<file path="config.mk">
export PLATFORM = ihp-sg13g2
export DESIGN_NAME = ibr128_block_packer_flat
export DESIGN_NICKNAME = d
export VERILOG_FILES = /design/src/rtl/ibr128_pkg.sv /design/src/rtl/ibr128_block_packer_if.sv /design/src/rtl/ibr128_pad_gen.sv /design/src/rtl/ibr128_block_packer.sv /design/src/flat_wrapper.sv
export SDC_FILE = /design/constraint.sdc
export NUM_CORES = 1
export LEC_CHECK = 0
export ABC_AREA = 1
export BUFFER_PORTS_ARGS = -buffer_cell sg13g2_buf_2
export CAP_MARGIN = 10
export CORE_UTILIZATION = 55
export DETAILED_ROUTE_END_ITERATION = 10
export GPL_ROUTABILITY_DRIVEN = 0
export PLACE_DENSITY = 0.89
export SYNTH_ARGS = -nofsm -noshare
export SYNTH_HDL_FRONTEND = slang
export SYNTH_HIERARCHICAL = 1
export SYNTH_SLANG_ARGS = --single-unit
</file>
<file path="constraint.sdc">
create_clock -name Clk -period 2.8 [get_ports Clk]
set_input_delay 0.28 -clock Clk [delete_from_list [all_inputs] [get_ports Clk]]
set_output_delay 0.28 -clock Clk [all_outputs]
set_load 0.02 [all_outputs]
</file>
<file path="src/rtl/ibr128_pkg.sv">
// rtl/ibr128_pkg.sv - IBR128 packer widths, state encoding and pad constant (IBR128_PKCS7_PAD_EN)
package ibr128_pkg;

  localparam int WORD_W  = 32;
  localparam int BLOCK_W = 128;

  typedef enum logic [1:0] {
    FILL  = 2'd0,
    PAD   = 2'd1,
    ISSUE = 2'd2,
    GAP   = 2'd3
  } packer_state_e;

`ifdef IBR128_PKCS7_PAD_EN
  // Extra block appended after a message that ends exactly on a block boundary.
  localparam logic [BLOCK_W-1:0] PAD_FULL_BLOCK = {16{8'h10}};
`endif

endpackage

</file>
<file path="src/rtl/ibr128_block_packer_if.sv">
// rtl/ibr128_block_packer_if.sv - word stream in, plaintext block and core handshake out
interface ibr128_block_packer_if;
  import ibr128_pkg::*;

  logic [WORD_W-1:0]  inData;
  logic               inValid;
  logic               inLast;
  logic [2:0]         inBytes;
  logic               inReady;
  logic [BLOCK_W-1:0] plainText;
  logic               Enable;
  logic               FB;
  logic               cipherReady;
  logic               msgDone;

  // Packer side: consumes words, drives the cipher core inputs.
  modport master (
    input  inData, inValid, inLast, inBytes, cipherReady,
    output inReady, plainText, Enable, FB, msgDone
  );

  // Environment side: word source plus cipher core.
  modport slave (
    output inData, inValid, inLast, inBytes, cipherReady,
    input  inReady, plainText, Enable, FB, msgDone
  );

endinterface

</file>
<file path="src/rtl/ibr128_pad_gen.sv">
// rtl/ibr128_pad_gen.sv - fills bytes n..15 of a block with PKCS#7 pad or zeros (IBR128_PKCS7_PAD_EN)
module ibr128_pad_gen (
  input  logic [127:0] i_block,
  input  logic [3:0]   i_n,
  output logic [127:0] o_block
);
  import ibr128_pkg::*;

  logic [7:0] w_fill;

`ifdef IBR128_PKCS7_PAD_EN
  assign w_fill = 8'd16 - {4'd0, i_n};
`else
  assign w_fill = 8'd0;
`endif

  // n = 0 means the data already fills the block, so nothing is overwritten.
  always_comb begin
    o_block = i_block;
    for (int b = 0; b < 16; b++) begin
      if (i_n != 4'd0 && 4'(b) >= i_n) begin
        o_block[BLOCK_W-1-8*b -: 8] = w_fill;
      end
    end
  end

endmodule

</file>
<file path="src/rtl/ibr128_block_packer.sv">
// rtl/ibr128_block_packer.sv - packs 32-bit words into 128-bit blocks for the IBR128 core (IBR128_PKCS7_PAD_EN)
module ibr128_block_packer #(
  parameter int WORD_W  = 32,
  parameter int BLOCK_W = 128
) (
  input logic                   Clk,
  input logic                   RstN,
  ibr128_block_packer_if.master bus
);
  import ibr128_pkg::*;

  packer_state_e      r_state;
  logic [BLOCK_W-1:0] r_buf;
  logic [BLOCK_W-1:0] r_plain;
  logic [1:0]         r_wcnt;
  logic [3:0]         r_n;
  logic               r_final;
  logic               r_fb;
  logic               r_enable;
  logic               r_in_ready;
  logic               r_msg_done;
`ifdef IBR128_PKCS7_PAD_EN
  logic               r_pad_pending;
`endif

  logic               w_accept;
  logic [2:0]         w_eff_bytes;
  logic [3:0]         w_n;
  logic [BLOCK_W-1:0] w_buf_next;
  logic [BLOCK_W-1:0] w_padded;

  assign w_accept    = bus.inValid && r_in_ready;
  // Zero and out-of-range byte counts mean a full last word.
  assign w_eff_bytes = (bus.inBytes == 3'd0 || bus.inBytes > 3'd4) ? 3'd4 : bus.inBytes;
  // Wraps to 0 when the last word lands in slot 3 with four bytes.
  assign w_n         = {r_wcnt, 2'b00} + {1'b0, w_eff_bytes};

  // Buffer with the incoming word dropped into its slot; slot 0 is the MSB word.
  always_comb begin
    w_buf_next = r_buf;
    case (r_wcnt)
      2'd0:    w_buf_next[BLOCK_W-1          -: WORD_W] = bus.inData;
      2'd1:    w_buf_next[BLOCK_W-1-WORD_W   -: WORD_W] = bus.inData;
      2'd2:    w_buf_next[BLOCK_W-1-2*WORD_W -: WORD_W] = bus.inData;
      default: w_buf_next[WORD_W-1:0]                   = bus.inData;
    endcase
  end

  ibr128_pad_gen u_pad_gen (
    .i_block (r_buf),
    .i_n     (r_n),
    .o_block (w_padded)
  );

  // Packer FSM: fill slots, pad the final block, hold it for the core, then one idle gap.
  always_ff @(posedge Clk or negedge RstN) begin
    if (!RstN) begin
      r_state       <= FILL;
      r_buf         <= '0;
      r_plain       <= '0;
      r_wcnt        <= 2'd0;
      r_n           <= 4'd0;
      r_final       <= 1'b0;
      r_fb          <= 1'b1;
      r_enable      <= 1'b0;
      r_in_ready    <= 1'b0;
      r_msg_done    <= 1'b0;
`ifdef IBR128_PKCS7_PAD_EN
      r_pad_pending <= 1'b0;
`endif
    end else begin
      r_msg_done <= 1'b0;
      case (r_state)
        FILL: begin
          r_in_ready <= 1'b1;
          if (w_accept) begin
            r_buf  <= w_buf_next;
            r_wcnt <= r_wcnt + 2'd1;
            if (bus.inLast) begin
              r_n        <= w_n;
              r_final    <= 1'b1;
              r_in_ready <= 1'b0;
              r_state    <= PAD;
            end else if (r_wcnt == 2'd3) begin
              r_plain    <= w_buf_next;
              r_enable   <= 1'b1;
              r_in_ready <= 1'b0;
              r_state    <= ISSUE;
            end
          end
        end
        PAD: begin
          r_plain  <= w_padded;
          r_enable <= 1'b1;
`ifdef IBR128_PKCS7_PAD_EN
          r_pad_pending <= (r_n == 4'd0);
`endif
          r_state  <= ISSUE;
        end
        ISSUE: begin
          if (bus.cipherReady) begin
            r_enable   <= 1'b0;
`ifdef IBR128_PKCS7_PAD_EN
            r_msg_done <= r_final && !r_pad_pending;
`else
            r_msg_done <= r_final;
`endif
            r_state    <= GAP;
          end
        end
        GAP: begin
          r_fb <= r_msg_done;
`ifdef IBR128_PKCS7_PAD_EN
          if (r_pad_pending) begin
            r_pad_pending <= 1'b0;
            r_plain       <= PAD_FULL_BLOCK;
            r_enable      <= 1'b1;
            r_state       <= ISSUE;
          end else begin
            r_wcnt     <= 2'd0;
            r_final    <= 1'b0;
            r_in_ready <= 1'b1;
            r_state    <= FILL;
          end
`else
          r_wcnt     <= 2'd0;
          r_final    <= 1'b0;
          r_in_ready <= 1'b1;
          r_state    <= FILL;
`endif
        end
        default: r_state <= FILL;
      endcase
    end
  end

  assign bus.inReady   = r_in_ready;
  assign bus.plainText = r_plain;
  assign bus.Enable    = r_enable;
  assign bus.FB        = r_fb;
  assign bus.msgDone   = r_msg_done;

endmodule
</file>
<file path="src/flat_wrapper.sv">
// flat-port wrapper written by rule: the top's interface ports become plain ports
module ibr128_block_packer_flat import ibr128_pkg::*;
#(
  parameter int WORD_W  = 32,
  parameter int BLOCK_W = 128
)
  (Clk, RstN, bus_inData, bus_inValid, bus_inLast, bus_inBytes, bus_cipherReady, bus_inReady, bus_plainText, bus_Enable, bus_FB, bus_msgDone);
  ibr128_block_packer_if bus_i ();
  input logic Clk;
  input logic RstN;
  input wire logic [$bits(bus_i.inData)-1:0] bus_inData;
  input wire logic [$bits(bus_i.inValid)-1:0] bus_inValid;
  input wire logic [$bits(bus_i.inLast)-1:0] bus_inLast;
  input wire logic [$bits(bus_i.inBytes)-1:0] bus_inBytes;
  input wire logic [$bits(bus_i.cipherReady)-1:0] bus_cipherReady;
  output wire logic [$bits(bus_i.inReady)-1:0] bus_inReady;
  output wire logic [$bits(bus_i.plainText)-1:0] bus_plainText;
  output wire logic [$bits(bus_i.Enable)-1:0] bus_Enable;
  output wire logic [$bits(bus_i.FB)-1:0] bus_FB;
  output wire logic [$bits(bus_i.msgDone)-1:0] bus_msgDone;
  assign bus_i.inData = bus_inData;
  assign bus_i.inValid = bus_inValid;
  assign bus_i.inLast = bus_inLast;
  assign bus_i.inBytes = bus_inBytes;
  assign bus_i.cipherReady = bus_cipherReady;
  assign bus_inReady = bus_i.inReady;
  assign bus_plainText = bus_i.plainText;
  assign bus_Enable = bus_i.Enable;
  assign bus_FB = bus_i.FB;
  assign bus_msgDone = bus_i.msgDone;
  ibr128_block_packer #(.WORD_W(WORD_W), .BLOCK_W(BLOCK_W)) u_core (.Clk(Clk), .RstN(RstN), .bus(bus_i));
endmodule
</file>
After elaboration in Yosys (flattened, before gate mapping)
Index checks and enable logic that the tools add are counted.
{"block": "totals", "out_inout_bits": 132, "romBits": 0, "memories": 0, "mem_bits_rw": 0, "elab_cells": 118, "regBits": 269, "latch_bits": 0, "input_bits": 40}
{"block": "op_classes", "n_bitwise": 0, "n_addsub": 2, "shift": 0, "n_eq_ne": 12, "mux": 46, "n_div": 0, "order_cmp": 16, "multipliers": 0, "reduce_logical": 32}
{"op": "$mux W128", "count": 3}
{"op": "$pmux W128 S2", "count": 1}
{"op": "$mux W32", "count": 4}
{"op": "$mux W8", "count": 16}
{"op": "$ge A4 B4 Y1 const A", "count": 7}
{"op": "$ge A3 B4 Y1 const A", "count": 4}
{"op": "$logic_and A1 B1 Y1", "count": 16}
{"op": "$mux W1", "count": 11}
{"op": "$mux W2", "count": 5}
{"op": "$reduce_and A3 Y1", "count": 3}
{"op": "$eq A2 B2 Y1 const B", "count": 4}
{"op": "$ge A1 B4 Y1 const A", "count": 2}
{"op": "$ge A2 B4 Y1 const A", "count": 2}
{"op": "$pmux W2 S4", "count": 1}
{"op": "$ne A2 B2 Y1 const B", "count": 3}
{"op": "$reduce_and A5 Y1", "count": 1}
{"op": "$add A4 B3 Y4", "count": 1}
{"op": "$eq A2 B1 Y1 const B", "count": 2}
{"op": "$logic_not A2 Y1", "count": 2}
{"op": "$ne A2 B1 Y1 const B", "count": 2}
{"op": "$pmux W1 S2", "count": 2}
{"op": "$pmux W2 S2", "count": 1}
{"op": "$reduce_and A2 Y1", "count": 2}
{"op": "$reduce_and A4 Y1", "count": 1}
{"op": "11 further kinds", "count": 12}

Depth between registers and ports, before layout
Gate-level depths: netlist of run 1.
{"block": "depth", "depth_word": 7, "mapped_depth": 11}

By module
Netlist of run 1, hierarchy kept.
{"mod": "ibr128_block_packer", "area_per_inst_um2": 27778.5, "seq_area_each_um2": 13178.0, "cells_each": 1836, "instances": 1}
{"mod": "ibr128_pad_gen", "area_per_inst_um2": 1560.4, "seq_area_each_um2": 0.0, "cells_each": 172, "instances": 1}

Least setup slack after synthesis of run 1
No wires, ideal clock.
{"block": "synth_timing", "kind": "reg2reg", "start": "register u_core.r_n[1]", "end": "register u_core.r_plain[53] (netlist: u_core/bus.plainText[53])", "synth_period_minus_slack_ps": 1057, "stages_incl_launch_ff": 11, "path_slack_ps": 1743, "arrival_time_ps": 940, "required_time_ps": 2684, "setup_ps": 116, "cell_sequence": "dfrbpq_1 -> nor2_2 -> nand2_2 -> nand2_2 -> nand2_2 -> buf_4 -> a21oi_2 -> nand2_1 -> nand2_1 -> nand2_2 -> nand2_1"}
{"block": "synth_between", "elab_chain_len": 4}
{"item": "start, declared", "line_no": "ibr128_block_packer.sv:16", "source": "logic [3:0] r_n;"}
{"item": "start signal, assigned", "line_no": "ibr128_block_packer.sv:80", "source": "r_n <= w_n;"}
{"item": "$ge A4 B4 Y1 / $reduce_bool A4 Y1 (equally long branches)", "line_no": "ibr128_pad_gen.sv:21", "source": "if (i_n != 4'd0 && 4'(b) >= i_n) begin"}
{"item": "$logic_and A1 B1 Y1 (*)", "line_no": "ibr128_pad_gen.sv:21"}
{"item": "$mux W8 (*)", "line_no": "ibr128_pad_gen.sv:21"}
{"item": "via u_core.w_padded[53]", "line_no": "ibr128_block_packer.sv:30", "source": "logic [BLOCK_W-1:0] w_padded;"}
{"item": "$pmux W128 S2 (*)", "line_no": "ibr128_block_packer.sv:73", "source": "case (r_state)"}
{"item": "end signal, assigned", "line_no": "ibr128_block_packer.sv:85", "source": "r_plain <= w_buf_next;"}
{"item": "end signal, assigned", "line_no": "ibr128_block_packer.sv:93", "source": "r_plain <= w_padded;"}
{"item": "end, declared", "line_no": "ibr128_block_packer.sv:14", "source": "logic [BLOCK_W-1:0] r_plain;"}
Mark *: on every way through the listed nets, which the timed path passes. The rest lies on a longest branch.
A chain may end at the register's enable or synchronous reset.

Final worst setup path of run 1
{"block": "layout_timing", "start": "register u_core.r_state[1]", "end": "register u_core.r_plain[72] (netlist: u_core/bus.plainText[72])"}
{"block": "layout_between", "elab_chain_len": 3}
{"item": "start, declared", "line_no": "ibr128_block_packer.sv:12", "source": "packer_state_e r_state;"}
{"item": "start signal, assigned", "line_no": "ibr128_block_packer.sv:58", "source": "r_state <= FILL;"}
{"item": "start signal, assigned", "line_no": "ibr128_block_packer.sv:83", "source": "r_state <= PAD;"}
{"item": "start signal, assigned", "line_no": "ibr128_block_packer.sv:88", "source": "r_state <= ISSUE;"}
{"item": "$logic_not A2 Y1 / $eq A2 B1 Y1 (equally long branches)", "line_no": "ibr128_block_packer.sv:73"}
{"item": "$ne A2 B1 Y1 (no line) (tied with other cells)"}
{"item": "$reduce_and A4 Y1 (no line)"}
Several ways; a longest one is shown, not always the timed one.

==> results of run 1 <==
-- final timing paths --
path / to / slack [ns] / cells after the start
min in group asynchronous: u_core/bus.plainText[90] / 0.26 / 1
max in group asynchronous: u_core/bus.plainText[110] / 1.64 / 5
min reg2reg: u_core/bus.FB / 0.28 / 1
min: u_core/bus.msgDone / 0.14 / 3
max: u_core/bus.plainText[72] / 0.98 / 12
max reg2reg: u_core/bus.plainText[72] / 0.98 / 12
-- area by class of cell --
class | count | area share
multi-input cells | 1475 | 0.406
inverters | 133 | 0.0229
clock buffers | 50 | 0.0635
flip-flops and latches | 269 | 0.408
repair buffers | 395 | 0.0992
-- layout by cell type, fill, tap and decap left out --
cell type / count
nor2b_1: 113
buf_1: 213
mux2_1: 64
inv_1: 125
a21oi_1: 14
buf_4: 1
nor3_1: 2
nor2_1: 9
nor4_2: 1
xnor2_1: 1
nand2b_1: 2
nand2_1: 727
dfrbpq_1: 269
nand2_2: 231
nand4_1: 1
buf_2: 181
buf_16: 40
nor2_2: 3
a21oi_2: 6
buf_8: 10
o21ai_1: 73
inv_2: 8
nand3_1: 228
-- Yosys cell counts --
library cell,number,area share
nand2b_1,2,0.00062
inv_2,8,0.0020
buf_2,51,0.016
a21oi_1,14,0.0043
nor3_1,2,0.00062
dfrbpq_1,269,0.45
nor2_1,9,0.0022
buf_16,22,0.034
buf_1,14,0.0035
nand4_1,1,0.00037
nor2b_1,113,0.035
mux2_1,64,0.040
nor4_2,1,0.00074
buf_8,13,0.010
o21ai_1,73,0.023
nand2_1,727,0.18
buf_4,31,0.015
nor2_2,3,0.0011
xnor2_1,1,0.00049
a21oi_2,6,0.0030
nand2_2,231,0.086
inv_1,125,0.023
nand3_1,228,0.071
-- cell families after synthesis --
kind of cell | Yosys count | share of synthesized area
xor gates and xnor gates | 1 | 0.000495
and+or+nand+nor | 1317 | 0.377
AOI/OAI and AO/OA | 93 | 0.0299
DFF | 269 | 0.449
muxes | 64 | 0.0396
buffers and inverters | 264 | 0.104
-- state kept, by name, summed over array words and instances, names as in the netlist, 2 cells and up --
name,flops
u_core/r_buf,128
u_core/r_n,4
u_core/r_state,2
u_core/bus.plainText,128
u_core/r_wcnt,2
-- worst min-delay path, delay by kind of cell --
kind,cells,cell delay [ns]
buffers and inverters,2,0.09
and+or+nand+nor,1,0.04
-- where the power goes --
| group | total (W) | internal, W | switching (W) |
|---|---|---|---|
| Combinational | 0.00669 | 0.00235 | 0.00433 |
| Clock | 0.00352 | 0.00233 | 0.00119 |
| Sequential | 0.00805 | 0.00740 | 0.000655 |
| Total | 0.0183 | 0.0121 | 0.00618 |
-- metrics by stage --
step,utilization,hold WS [ns],instances
after floorplan,-,0.259,2008
after global placement,0.578,0.272,2272
after detailed placement,0.578,0.274,2272
after CTS,0.618,0.114,2322
after global routing,0.618,0.108,2322
final,0.618,0.141,2322
-- routing by layer --
metal / GRT usage / wire [um] / vias to the layer above
Metal1: - / - / 7108
Metal2: 0.295 / 31500 / 6667
Metal3: 0.171 / 26600 / 685
Metal4: 0.0161 / 5660 / 11
Metal5: 0 / 48 / -
==> flow_summary.toml, run 1 <==
[synth]
syn_area_um2 = 29300
synthCells = 2008
ys_seq_area_frac = 0.449
yosys_warnings = 5
yosys.cell_types.count = 23
ys_seq_elements = 269
syn_avg_cell_area_um2 = 14.6
syn_nets = 2048

[min_path]
hp-start = "bus_cipherReady"
min_path_type = "in -> reg"

[pwr]
powerDensity_nw_per_um2 = 566
p_total_w = 0.0183
vdd_drop_max_v = 0.0166
p_leak_nw = 1460

[global_route]
grt_antenna_before_repair = 0
grt_usage = 0.117
grt_pass1_vias = 14185
overflow = 0
grt_pass1_wl_um = 97700
grt_max_degree = 9

[detailed_routing]
drc_errors = 0
via_per_inst = 6.23
ant_nets = 0
wl_per_cell_um = 27.5
routed_wl_um = 63900
drtIter0Drc = 1120
dr.pass1.iters = 5
vias = 14471

[floorplanning]
num_rows = 60
core_um2 = 52300
n_tap_cell = 0
fp.dieArea_um2 = 70700
pin_count = 172
initial_core_util = 0.561
die_h_um = 266
fp.dieW_um = 266

[worst_setup_path]
path_class = "reg -> reg"
critPathLaunch = "u_core/r_state[1]"
crit_chain = "inv_2 -> nand2_2 -> buf_1 -> buf_1 -> buf_1 -> buf_1 -> buf_1 -> buf_1 -> nand2_1 -> nand2_1 -> nand2_2 -> nand2_1"
cp_max_fo = 8
crit_path_frequent_cell = "buf_1"
worstPathRequired_ns = 2.99
max_stage_delay_ns = 0.24
worst-path-buf-inv = 7
worstReg2RegStart = "u_core/r_state[1]"
startpoint_type = "register"
crit_arrival_ns = 2.01
cp-end-kind = "register"
crit_family = "buffers and inverters"
slowest_stage = "dfrbpq_1"

[sta]
finalHoldViolCount = 0
drv_slew = 0
min_period_ns = 1.82
slew_headroom = 0.763
fin_skew_ns = 0.00952
max_freq_ghz = 0.550
finalSetupTns_ns = 0
worst_pin_slew_ns = 0.593
fin_crit_sh = 0.650
drv_fanout = 0
grt_setup_unrepaired = "false"
fin_ws_ns = 0.980
finalSetupViolations = 0

[cells_and_area]
area_delta_synth_final_pct = 10.0
drive_gt1_frac = 0.207
fill_cells = 2636
regArea_um2 = 13200
design_area_um2 = 32300
fin_nets = 2357
multiInputGateArea_um2 = 13100
n_antenna_cell = 0

[clocking]
root_buffer = "buf_8"
post_cts_resized = 0
numCtsBuffers = 43
cts_max_level = 3
clockBufferDepth = 3
clk_latency_ns = 0.31
cts_sinks = 269
cts_tree = "built"
hold_buffers = 0
cts_setup_buffers = 0
path_clk_slew_ns = 0.03

[placed_design]
dp_hpwl_um = 50400
io_buffers = 171
dp_slack_ns = 1.05
placed_area_um2 = 30200

[status]
status = "completed"

[flow_run]
cap_violations = 0
Power figures use the tool's default switching activity.
==> inputs of run 2 (changes only) <==
CORE_UTILIZATION = 54   (was 55)
PLACE_DENSITY = 0.9   (was 0.89)
clock period = 1.5 ns   (was 2.8 ns; I/O delays follow)
==> run 2 against run 1 <==
  * Clock skew is 0.0017 ns lower
  * Maximum frequency up 30%
  * Critical path depth down 1
  * Critical path type unchanged
  * Largest power group unchanged
  * Highest routed layer unchanged
==> flow_summary.toml, run 2 (synthesis results as in run 1) <==
[pwr]
combinationalPowerShare = 0.383
powerDensity_nw_per_um2 = 1060
power.share.sequential = 0.430
vdd_drop_max_v = 0.0520
p_int_w = 0.0231
p_sw_w = 0.0118
clkPwrFrac = 0.187
p_leak_nw = 1530
p_sw_frac = 0.337

[detailed_routing]
drc_errors = 0
ant_nets = 0
wl_metal3_um = 27600
via_per_inst = 6.36
vias = 15054
metal2_length_um = 32000
drtIter0Drc = 1438
wl_per_cell_um = 27.8
routed_wl_um = 65900
dr.pass1.iters = 5
dr_wl_metal4_um = 6060

[clocking]
cts_tree = "built"
cts_sinks = 269
path_clk_slew_ns = 0.03
numCtsBuffers = 43
clk_latency_ns = 0.31
cts_max_level = 3
clockBufferDepth = 3
root_buffer = "buf_8"
hold_buffers = 0

[sta]
worst_pin_slew_ns = 0.560
finalHoldViolCount = 0
drv_fanout = 0
max_freq_ghz = 0.716
min_period_ns = 1.40
finalSetupViolations = 0
finalSetupTns_ns = 0
slew_headroom = 0.777
grt_setup_unrepaired = "false"
fin_crit_sh = 0.932
drv_slew = 0
fin_skew_ns = 0.00782

[worst_setup_path]
worstReg2RegStart = "u_core/r_n[1]"
worstPathRequired_ns = 1.69
reg2reg_to = "u_core/bus.plainText[45]"
startpoint_type = "register"
reg2reg_slack_ns = 0.10
path_class = "reg -> reg"
critPathLaunch = "u_core/r_n[1]"
cp-end-kind = "register"
rr_worst_depth = 11
crit_arrival_ns = 1.59
cp_max_fo = 8

[cells_and_area]
area_delta_synth_final_pct = 12.5
final_common_cell = "nand2_1"
n_antenna_cell = 0
drive_gt1_frac = 0.227
mostFrequentLayoutCells = "nand2_1, dfrbpq_1, nand2_2"
design_area_um2 = 33000
fin_nets = 2401

[floorplanning]
pin_count = 172
n_tap_cell = 0
core_um2 = 53700
fp.dieArea_um2 = 71900
num_rows = 61
die_h_um = 268
initial_core_util = 0.547
fp.dieW_um = 268

[global_route]
grt_pass1_vias = 14390
grt_pass1_wl_um = 101000
grt_usage = 0.118
grt_max_degree = 9
grt_antenna_before_repair = 0
overflow = 0

[min_path]
min_path_type = "in -> async"

[status]
status = "completed"

[placed_design]
placed_area_um2 = 31000
io_buffers = 171
dp_hpwl_um = 51900

[flow_run]
cap_violations = 0
-- run 2: routing by layer --
layer   GRT usage  part of all wire  up-vias
Metal5          0            0.0022        -
Metal4     0.0111             0.092       24
Metal1          -                 -     7196
Metal2      0.302              0.49     6941
Metal3      0.173              0.42      893
-- run 2: metrics by stage --
step | power, W | utilization | setup slack (ns) | hold slack (ns) | std cells
after floorplan | 0.0248 | - | 0.443 | 0.237 | 2008
after global placement | 0.0275 | 0.577 | 0.175 | 0.266 | 2316
after detailed placement | 0.0281 | 0.577 | 0.119 | 0.282 | 2316
after CTS | 0.0348 | 0.615 | 0.122 | 0.0189 | 2366
after global routing | 0.0366 | 0.615 | 0.00412 | 0.00238 | 2366
final | 0.0349 | 0.615 | 0.103 | 0.0444 | 2366
-- run 2: what timing repair did --
action                                  4_1_cts  5_1_grt
endpoints found under the setup margin        0        4
hold endpoints to repair                      0        0
resized for setup                             0        2
setup buffers                                 0        0
-- run 2: layout make-up --
type / count / area (um2)
Fill cell: 2635 / 20700
Sequential cell: 269 / 13200
Multi-Input combinational cell: 1475 / 13100
Timing Repair Buffer: 439 / 3940
Clock buffer: 50 / 2050
Inverter: 133 / 738
-- run 2: how the worst max path moves through the flow --
stage | endpoint | slack (ns)
2_1_floorplan | u_core/bus.plainText[53] | 0.44
3_3_place_gp | u_core/bus.plainText[46] | 0.18
3_5_place_dp | u_core/bus.plainText[45] | 0.12
4_1_cts | u_core/bus.plainText[45] | 0.12
5_1_grt | u_core/bus.plainText[12] | 0.004
6_report | u_core/bus.plainText[45] | 0.10
-- run 2: power by group through the flow --
stage          Combinational, W  Clock (W)  Sequential, W
3_3_place_gp             0.0126          0         0.0149
5_1_grt                  0.0146    0.00680         0.0152
2_1_floorplan           0.00926          0         0.0155
3_5_place_dp             0.0131          0         0.0150
6_report                 0.0134    0.00653         0.0150
4_1_cts                  0.0133    0.00653         0.0150
-- run 2: worst max-delay path, cell delays in order (launching register included) --
cell      delay [ns]
dfrbpq_1        0.22
nor2_2          0.14
nand2_2         0.09
nand2_2         0.09
buf_1           0.14
nand2_2         0.17
buf_2           0.17
nor2b_1         0.08
nand2_1         0.06
nand2_1         0.06
nand2_2         0.05
nand2_1         0.03
==> inputs of run 3 (changes only) <==
CORE_UTILIZATION = 40   (was 54)
HOLD_SLACK_MARGIN = 0.15   (was not set)
PLACE_DENSITY = 0.73   (was 0.9)
==> run 3 against run 2 <==
  * Sequential power about the same
  * First-iteration DRC count decreased by 37%
  * Largest power group unchanged
  * Maximum frequency decreased by 1.2%
  * Clock-buffer cell count unchanged
  * Critical path type unchanged
  * Via count decreased by 3.4%
  * Clock skew increased by 0.0046 ns
  * Highest routed layer unchanged
==> flow_summary.toml, run 3 (synthesis results as in run 1) <==
[cells_and_area]
mostFrequentLayoutCells = "nand2_1, dfrbpq_1, nand2_2"
fin_nets = 2412
stdcell_count = 2377
drive_gt1_frac = 0.226
n_antenna_cell = 0
area_delta_synth_final_pct = 12.7
final_common_cell = "nand2_1"
fill_cells = 4382

[floorplanning]
fp.dieArea_um2 = 93500
n_tap_cell = 0
num_rows = 71
fp.dieW_um = 306
pin_count = 172
initial_core_util = 0.405
core_um2 = 72500
die_h_um = 306

[detailed_routing]
via_per_inst = 6.11
routed_wl_um = 68600
dr_wl_metal4_um = 3650
drc_errors = 0
vias = 14535
wl_per_cell_um = 28.8
drtIter0Drc = 913
dr.pass1.iters = 5
metal2_length_um = 34100
wl_metal3_um = 30600
ant_nets = 0

[sta]
max_freq_ghz = 0.707
worst_pin_slew_ns = 0.563
min_period_ns = 1.41
fin_crit_sh = 0.943
finalSetupTns_ns = 0
finalHoldViolCount = 0
drv_slew = 0
drv_fanout = 0
slew_headroom = 0.775
grt_setup_unrepaired = "false"
finalSetupViolations = 0
fin_skew_ns = 0.0125

[placed_design]
place_inst = 2318
dp_hpwl_um = 53900
io_buffers = 171

[worst_setup_path]
critPathLaunch = "u_core/r_state[0]"
crit_arrival_ns = 1.59
worstReg2RegStart = "u_core/r_state[0]"
rr_worst_depth = 8
path_class = "reg -> reg"
cp-endpoint = "u_core/r_buf[1]"
cp_max_fo = 8
startpoint_type = "register"
reg2reg_slack_ns = 0.09
worstPathRequired_ns = 1.67
reg2reg_to = "u_core/r_buf[1]"
cp-end-kind = "register"

[global_route]
grt_antenna_before_repair = 0
grt_max_degree = 9
grt_usage = 0.0941
grt_pass1_wl_um = 103000
grt_pass1_vias = 14338
overflow = 0

[clocking]
cts_tree = "built"
cts_sinks = 269
clockBufferDepth = 3
cts_max_level = 3
path_clk_slew_ns = 0.03
root_buffer = "buf_8"
clk_latency_ns = 0.32
numCtsBuffers = 43

[flow_run]
cap_violations = 0

[status]
status = "completed"

[min_path]
min_path_type = "in -> reg"
holdPathStages = 4

[pwr]
vdd_drop_max_v = 0.0410
powerDensity_nw_per_um2 = 1050
p_leak_nw = 2650
## run 3: worst min-delay path by stage
stage                                from  slack (ns)                  to
after floorplan           bus_cipherReady        0.24  u_core/bus.msgDone
final                      bus_inBytes[2]        0.18       u_core/r_n[1]
after detailed placement   u_core/r_final        0.28  u_core/bus.msgDone
after global placement     u_core/r_final        0.27  u_core/bus.msgDone
after global routing        bus_inData[0]        0.15    u_core/r_buf[64]
after CTS                   bus_inData[2]        0.15    u_core/r_buf[34]
## run 3: repair_timing
action	in CTS	in global routing
setup buffers	0	1
endpoints found under the setup margin	0	117
hold buffers	8	0
hold endpoints to repair	10	0
gates resized for setup	0	4
## run 3: final cells by class
class	instances	area (um2)	share of cell area
Clock buffer	50	2050	0.0620
Inverter	133	738	0.0223
Multi-Input combinational cell	1475	13100	0.396
Sequential cell	269	13200	0.398
Timing Repair Buffer	450	4010	0.121
## run 3: power breakdown
group          internal (W)  switching, W
Combinational       0.00488       0.00822
Sequential           0.0138       0.00119
Clock               0.00435       0.00229
Total                0.0230        0.0117
## run 3: metrics by stage
stage	area (um2)	power [W]	util	hold WS, ns	setup slack, ns
CTS	33000	0.0347	0.455	0.154	0.000265
global route	33100	0.0366	0.456	0.153	0.0143
global placement	30800	0.0276	0.425	0.269	0.0111
detailed placement	30800	0.0280	0.425	0.282	0.00822
finish	33100	0.0347	0.456	0.178	0.0853
floorplan	29300	0.0248	-	0.237	0.443
## run 3: worst max-delay path, stage by stage, from the launching register on
cell and delay, ns:
dfrbpq_1 0.20, inv_1 0.10, nand2_1 0.16, nor2_2 0.12, buf_4 0.15, buf_1 0.16
buf_1 0.21, nand3_1 0.11, o21ai_1 0.07
## run 3: metal layers
| metal | global-route usage | vias up | share of wire |
|---|---|---|---|
| Metal1 | - | 7217 | - |
| Metal2 | 0.230 | 6761 | 0.50 |
| Metal3 | 0.150 | 541 | 0.45 |
| Metal4 | 0.00405 | 16 | 0.053 |
| Metal5 | 0 | - | 0.0026 |
